--- src/rtl/riscv_mem_pkg.sv ---
// Shared types and constants for the unified-memory port arbiter.
package riscv_mem_pkg;

  // Default memory read latency, issue cycle to valid read data.
  localparam int MEM_LAT_DEFAULT = 2;

  // Latency counter width; supports MEM_LAT values 1..15.
  localparam int CNT_W = 4;

  typedef enum logic [1:0] {
    IDLE,
    WAIT,
    RESP
  } state_t;

  typedef enum logic {
    OWN_IF,
    OWN_DM
  } owner_t;

endpackage

--- src/rtl/arb_select.sv ---
// Winner selection between the fetch and data requesters.
// With MEM_ARB_RR_EN defined, simultaneous requests alternate using a
// last-owner register (reset value IF, so data wins the first tie).
// Otherwise data has fixed priority over fetch and no state is kept.
module arb_select
  import riscv_mem_pkg::*;
(
`ifdef MEM_ARB_RR_EN
  input  logic   clk,
  input  logic   reset,
  input  logic   issue,
`endif
  input  logic   if_req,
  input  logic   dm_req,
  output owner_t winner
);

`ifdef MEM_ARB_RR_EN
  owner_t last_owner_reg;

  // Remember who was granted last, updated on every issue.
  always_ff @(posedge clk) begin
    if (reset) begin
      last_owner_reg <= OWN_IF;
    end else if (issue) begin
      last_owner_reg <= winner;
    end
  end

  // On a tie the requester that did not win last time goes next.
  always_comb begin
    winner = OWN_IF;
    if (if_req && dm_req) begin
      winner = (last_owner_reg == OWN_IF) ? OWN_DM : OWN_IF;
    end else if (dm_req) begin
      winner = OWN_DM;
    end
  end
`else
  // Data beats fetch whenever both are asking.
  always_comb begin
    winner = dm_req ? OWN_DM : OWN_IF;
    if (!if_req && !dm_req) begin
      winner = OWN_IF;
    end
  end
`endif

endmodule

--- src/rtl/mem_port_arbiter.sv ---
// Arbiter/sequencer for the single-ported unified instruction/data memory.
// One access is outstanding at a time; the fixed read latency is counted out
// and the response is returned from a register, so mem_rdata never reaches an
// output combinationally. A new access may issue in the response cycle.
// Optional feature macro: MEM_ARB_RR_EN (round-robin on simultaneous requests).
module mem_port_arbiter
  import riscv_mem_pkg::*;
#(
  parameter int MEM_LAT = MEM_LAT_DEFAULT,
  parameter int ADDR_W  = 64
) (
  input  logic              clk,
  input  logic              reset,
  input  logic              if_req,
  input  logic [ADDR_W-1:0] if_addr,
  output logic              if_gnt,
  output logic              if_valid,
  output logic [31:0]       if_rdata,
  input  logic              dm_req,
  input  logic              dm_we,
  input  logic [ADDR_W-1:0] dm_addr,
  input  logic [63:0]       dm_wdata,
  output logic              dm_gnt,
  output logic              dm_done,
  output logic [63:0]       dm_rdata,
  output logic              mem_en,
  output logic              mem_we,
  output logic [ADDR_W-1:0] mem_addr,
  output logic [63:0]       mem_wdata,
  input  logic [63:0]       mem_rdata,
  output logic              stall_if,
  output logic              stall_mem
);

  // Counter is loaded in the issue cycle and reaches zero in issue+MEM_LAT.
  localparam logic [CNT_W-1:0] CNT_LOAD = CNT_W'(MEM_LAT - 1);

  state_t             state_reg, state_next;
  logic [CNT_W-1:0]   cnt_reg, cnt_next;
  owner_t             owner_reg, owner_next;
  logic [63:0]        rdata_reg, rdata_next;
  owner_t             winner;
  logic               issue;

  arb_select u_arb_select (
`ifdef MEM_ARB_RR_EN
    .clk    (clk),
    .reset  (reset),
    .issue  (issue),
`endif
    .if_req (if_req),
    .dm_req (dm_req),
    .winner (winner)
  );

  // State, counter, owner and response data registers.
  always_ff @(posedge clk) begin
    if (reset) begin
      state_reg <= IDLE;
      cnt_reg   <= '0;
      owner_reg <= OWN_IF;
      rdata_reg <= '0;
    end else begin
      state_reg <= state_next;
      cnt_reg   <= cnt_next;
      owner_reg <= owner_next;
      rdata_reg <= rdata_next;
    end
  end

  // Next-state logic, response pulses and same-cycle issue to memory.
  always_comb begin
    state_next = state_reg;
    cnt_next   = cnt_reg;
    owner_next = owner_reg;
    rdata_next = rdata_reg;
    issue      = 1'b0;
    if_gnt     = 1'b0;
    dm_gnt     = 1'b0;
    if_valid   = 1'b0;
    dm_done    = 1'b0;
    mem_en     = 1'b0;
    mem_we     = 1'b0;
    mem_addr   = '0;
    mem_wdata  = '0;

    case (state_reg)
      WAIT: begin
        if (cnt_reg == '0) begin
          rdata_next = mem_rdata;
          state_next = RESP;
        end else begin
          cnt_next = cnt_reg - 1'b1;
        end
      end
      RESP: begin
        // Reset in the response cycle suppresses the pulse.
        if_valid   = !reset && (owner_reg == OWN_IF);
        dm_done    = !reset && (owner_reg == OWN_DM);
        state_next = IDLE;
      end
      default: begin
        state_next = IDLE;
      end
    endcase

    // Arbitration runs in IDLE and, for back-to-back issue, in RESP.
    if ((state_reg == IDLE || state_reg == RESP) && (if_req || dm_req) && !reset) begin
      issue      = 1'b1;
      mem_en     = 1'b1;
      owner_next = winner;
      cnt_next   = CNT_LOAD;
      state_next = WAIT;
      if (winner == OWN_DM) begin
        dm_gnt    = 1'b1;
        mem_we    = dm_we;
        mem_addr  = dm_addr;
        mem_wdata = dm_wdata;
      end else begin
        if_gnt    = 1'b1;
        mem_addr  = if_addr;
      end
    end
  end

  assign if_rdata  = rdata_reg[31:0];
  assign dm_rdata  = rdata_reg;
  assign stall_if  = if_req & ~if_valid;
  assign stall_mem = dm_req & ~dm_done;

endmodule

--- config.mk ---
export PLATFORM = ihp-sg13g2
export DESIGN_NAME = mem_port_arbiter
export DESIGN_NICKNAME = d
export VERILOG_FILES = /design/src/rtl/riscv_mem_pkg.sv /design/src/rtl/arb_select.sv /design/src/rtl/mem_port_arbiter.sv
export SDC_FILE = /design/constraint.sdc
export NUM_CORES = 1
export LEC_CHECK = 0
export BUFFER_PORTS_ARGS = -buffer_cell sg13g2_buf_2
export CAP_MARGIN = 15
export CORE_UTILIZATION = 45
export CTS_CLUSTER_DIAMETER = 50
export DETAILED_ROUTE_END_ITERATION = 10
export GPL_TIMING_DRIVEN = 0
export PLACE_DENSITY = 0.89
export SLEW_MARGIN = 20
export SYNTH_ARGS = -nofsm -noshare
export SYNTH_HDL_FRONTEND = slang
export SYNTH_SLANG_ARGS = --single-unit
--- constraint.sdc ---
create_clock -name clk -period 1.5 [get_ports clk]
set_input_delay 0.15 -clock clk [delete_from_list [all_inputs] [get_ports clk]]
set_output_delay 0.15 -clock clk [all_outputs]
set_load 0.01 [all_outputs]
; ---- Word level (Yosys, flattened, before mapping)
; Index checks and enable logic that the tools add are counted.
[classes]
mul = 0
bitwise_logic = 7
reduce_logical = 18
div = 0
eq_ne = 4
magnitude_cmp = 0
n_addsub = 1
n_shift = 0
muxes = 21
[op_table]
columns = op, count
row1 = $mux 64, 4
row2 = $mux 1, 17
row3 = $reduce_and 2->1, 3
row4 = $logic_and 1x1->1, 5
row5 = $not 1->1, 5
row6 = $logic_not 4->1, 1
row7 = $sub 4x1->4 const B, 1
row8 = $logic_not 1->1, 3
row9 = $ne 3x3->1 const B, 1
row10 = $reduce_or 3->1, 1
row11 = $and 1x1->1, 2
row12 = $eq 2x1->1 const B, 1
row13 = $eq 2x2->1 const B, 1
row14 = $logic_not 2->1, 1
row15 = $logic_or 1x1->1, 2
row16 = $ne 2x1->1 const B, 1
row17 = $reduce_bool 2->1, 1
row18 = $reduce_or 2->1, 1
[word_totals]
ramBits = 0
latchBits = 0
output_inout_bits = 232
regBits = 71
rom_bits = 0
n_memories = 0

; ---- Longest topological paths before layout
[depth]
word_depth = 6
mapped_depth = 8
mapped_depth_nobuf = 4

; ---- Cells and area by module
; A second synthesis with hierarchy kept.
[unflattened]
cells_unflattened = 653
area_unflattened_um2 = 9364.1
[by_module_without_submodules]
columns = mod, area_each_um2, cells_each, instances
row1 = mem_port_arbiter, 9356.8, 652, 1
row2 = arb_select, 7.3, 1, 1

; ---- Worst setup path after synthesis
; No wires, ideal clock.
[synth_path]
path_kind = reg2out
startpoint = register state_reg[0]
endpoint = output mem_addr[14]
setup_slack_ns = 0.496
path_buffers = 5
stages_incl_launch_ff = 9
t_arrival_ns = 0.854
path_cell_list = dfrbpq_1 -> buf_8 -> nor2_2 -> buf_2 -> nand3b_1 -> buf_1 -> buf_8 -> buf_4 -> o21ai_1
[synth_between]
elab_chain_len = 5
word_cells_on_any_way = 6
cone_classes = eq/ne: 1 / mux: 1 / reduce/logical: 4
[synth_rtl]
columns = item, line
row1 = from (decl), mem_port_arbiter.sv:38  ; state_t state_reg, state_next;
row2 = from (signal assigned), mem_port_arbiter.sv:64  ; state_reg <= state_next;
row3 = $eq 2x2->1 / $logic_not 2->1 (equally long branches), mem_port_arbiter.sv:108  ; if ((state_reg == IDLE || state_reg == RESP) && (if_req || dm_req) && !reset) begin
row4 = $logic_or 1x1->1 (*), mem_port_arbiter.sv:108
row5 = $logic_and 1x1->1 (*) (2 in series), mem_port_arbiter.sv:108
row6 = $mux 64 (*), mem_port_arbiter.sv:108
row7 = to (decl), mem_port_arbiter.sv:28  ; output logic [ADDR_W-1:0] mem_addr,
; Every way passes the cells marked *; elsewhere a longest branch is shown, timed or not.

; ---- Worst setup path in the final report
[layout_path]
startpoint = register state_reg[0]
endpoint = output mem_addr[19]
; The elaborated chain is that of the path after synthesis.

==> results.py <==
metrics = {
    "route": {
        "wl_per_cell_um": 30.4,
        "wirelength_um": 39100,
        "dr.pass1.iters": 5,
        "dr.first_iter.drc_count": 653,
        "ant_nets": 0,
        "drc": 0,
        "vias": 6662,
        "viasPerCell": 5.18,
    },
    "floorplan": {
        "die_h_um": 178,
        "num_tap_cells": 0,
        "io_pins": 493,
        "start_util_pct": 46.0,
        "rows": 37,
        "dieArea_mm2": 0.0316,
        "core_mm2": 0.0199,
        "fp.dieW_um": 178,
    },
    "synthesis": {
        "netlist_area_mm2": 0.00918,
        "synth-seq-cells": 71,
        "synth_area_leaders": "dfrbpq_1 (38%), nor2b_1 (13%), mux2_1 (13%)",
        "synthDistinctLibCells": 26,
        "synth_largest_area_cell": "dfrbpq_1",
        "ys.warnings.count": 1,
        "netlist_instances": 646,
        "yosysSeqAreaShare_pct": 37.9,
        "avgSynthCellArea_um2": 14.2,
        "yosysTopAreaCellShare_pct": 37.9,
    },
    "power_and_ir_drop": {
        "power.leakage_nw": 414,
        "vdd_ir_drop_max_uv": 6560,
        "p_sw_w": 0.00130,
        "swShare_pct": 20.4,
        "p_int_w": 0.00508,
        "power_density_mw_per_mm2": 406,
        "combPwrFrac_pct": 20.7,
        "power.total_w": 0.00638,
        "power.clock.fraction_pct": 35.8,
        "pwr-share-seq_pct": 43.5,
    },
    "setup_path": {
        "cp_cell_sequence": "nor2_2, nand3b_1, buf_2, buf_8, buf_16, buf_8, buf_16, o21ai_1, buf_2",
        "worstPathMaxFanout": 8,
        "end_kind": "primary output",
        "reg2regPathDepth": 8,
        "reg2reg_to": "dm_rdata[38]",
        "cpPeakStageDelay_ns": 0.18,
        "startpoint_type": "flip-flop",
        "cp.arrival_ns": 1.36,
        "crit_path_top_delay_cell": "dfrbpq_2",
        "r2r_slack_ns": 0.15,
        "reg2reg_from": "state_reg[0]",
        "critPathRequiredTime_ns": 1.35,
        "path_class": "reg2out",
    },
    "run_status": {
        "violations": "max-fanout violations, negative setup slack",
        "status": "complete, but fails checks",
    },
    "clock_network": {
        "insertion_delay_ns": 0.29,
        "clkSinkCount": 71,
        "clk_pin_slew_ns": 0.03,
        "cts-root-buf": "buf_8",
        "clock_path_buffers": 2,
        "cts_buffers": 17,
        "htreeDepth": 4,
        "cts_tree": "done",
    },
    "grt": {
        "antenna_found_initial": 0,
        "grt_pass1_vias": 6390,
        "grt.overflow.total": 0,
        "grt_start_max_net_pins": 17,
        "track_usage_pct": 14.9,
        "grt_pass1_wl_um": 51400,
    },
    "timing": {
        "setup_viol": 2,
        "setup_ws_ns": -0.0134,
        "relSlewSlack_pct": 90.9,
        "fanout_violations": 1,
        "min_period_ns": 1.51,
        "max_freq_mhz": 661,
        "worstMarginPinSlew_ns": 0.229,
        "fin_skew_ns": 0.00539,
        "hold_ws_ns": 0.111,
        "fin_crit_sh_pct": 101,
        "rsz0062_at_grt": "true",
        "final-hold-violation-count": 0,
        "slew_viol_final": 0,
    },
    "worst_hold_path": {
        "min_path_cells": 3,
        "worstHoldStart": "reset",
        "worstHoldPathType": "in2reg",
        "min_to": "state_reg[1]",
    },
    "finish": {
        "drive_gt1_share_pct": 44.4,
        "stdcell_count": 1287,
        "final_nets": 1541,
        "synthToLayoutAreaGrowth_pct": 71.3,
        "insertedDiodeCount": 0,
        "fin_util_pct": 78.9,
        "largest_reg_flops": 64,
    },
    "placement": {
        "globalplace.congestion": 0.622,
        "dp_hpwl_um": 33000,
        "place_inst": 1255,
        "port_buffers": 490,
    },
    "job": {
        "maxCapViolations": 0,
    },
}
cells in the mapped netlist:
master	n
nand2_2	1
dfrbpq_1	71
tiehi	1
nand2b_2	1
buf_2	10
or2_1	2
inv_1	70
or4_1	1
mux2_1	64
or3_1	2
buf_4	8
nor2_2	1
and3_1	2
nand3_1	64
nor2_1	3
nor2b_1	132
nor3_2	1
and2_1	66
and4_1	1
nor3_1	2
a21o_1	1
a21oi_1	3
buf_1	56
o21ai_1	70
buf_8	12
nand3b_1	1
per-stage QoR:
step | cell area [um2] | setup TNS, ns | setup WS (ns)
5_1_grt | 15700 | -1.20 | -0.101
6_report | 15700 | -0.0174 | -0.0134
4_1_cts | 15400 | 0 | 0.000284
2_1_floorplan | 9690 | 0 | 0.496
3_3_place_gp | 14100 | 0 | 0.344
3_5_place_dp | 14500 | -3.62 | -0.101
cells by family after synthesis:
logic type / Yosys count / synth area share (%)
DFF: 71 / 37.9
AOI/OAI and AO/OA: 74 / 7.35
other: 1 / 0.0791
muxes: 64 / 12.7
buffers and inverters: 156 / 13.9
and+or+nand+nor: 280 / 28.1
worst max-delay path, delay by kind of cell (launching register included):
| kind | cells | cell delay, ns |
|---|---|---|
| buf+inv | 6 | 0.55 |
| simple gates | 2 | 0.22 |
| flops | 1 | 0.18 |
| compound gates | 1 | 0.12 |
routing by layer:
layer / wire length (um) / vias to the layer above / global-route usage, %
Metal1: - / 3288 / -
Metal5: 156 / - / 0
Metal3: 17300 / 311 / 24.3
Metal2: 19800 / 3046 / 36.0
Metal4: 1900 / 17 / 0.671
timing repair:
action,4_1_cts,5_1_grt
setup endpoints to repair,155,90
gates resized for setup,34,37
pin swaps,5,12
hold buffers,0,0
setup buffers,5,5
hold endpoints to repair,0,0
cell type report:
| type | instances | area [um2] |
|---|---|---|
| Timing Repair Buffer | 548 | 5210 |
| Clock buffer | 17 | 749 |
| Multi-Input combinational cell | 418 | 4420 |
| Tie cell | 71 | 515 |
| Clock inverter | 9 | 49.0 |
| Inverter | 70 | 383 |
| Sequential cell | 71 | 3480 |
| Fill cell | 847 | 4210 |
| Buffer | 83 | 918 |
how the worst max path moves through the flow:
stage,startpoint,end,cells after the start
3_3_place_gp,state_reg[0],mem_wdata[28],9
5_1_grt,state_reg[0],mem_addr[19],9
4_1_cts,state_reg[0],mem_addr[42],9
3_5_place_dp,cnt_reg[2],dm_rdata[7],7
2_1_floorplan,state_reg[0],mem_addr[14],8
6_report,state_reg[0],mem_addr[19],9
layout by cell type (no fill, tap or decap), types with 2 or more instances in the layout:
| master | n |
|---|---|
| or3_1 | 2 |
| tiehi | 71 |
| dfrbpq_1 | 70 |
| buf_8 | 19 |
| nor2_1 | 3 |
| buf_16 | 22 |
| nand3_1 | 64 |
| buf_4 | 14 |
| a21oi_1 | 3 |
| mux2_1 | 64 |
| buf_2 | 510 |
| or2_1 | 2 |
| nor2b_1 | 132 |
| nor3_1 | 2 |
| and2_1 | 65 |
| o21ai_1 | 70 |
| and3_1 | 2 |
| buf_1 | 83 |
| inv_1 | 78 |
power groups by stage:
stage	sequential (W)	combinational, W	clock (W)
after floorplan	0.00280	0.000597	0
after global placement	0.00279	0.00117	0
after detailed placement	0.00280	0.00124	0
after CTS	0.00278	0.00126	0.00232
after global routing	0.00279	0.00140	0.00239
final	0.00278	0.00132	0.00228
(Power assumes the default switching activity.)
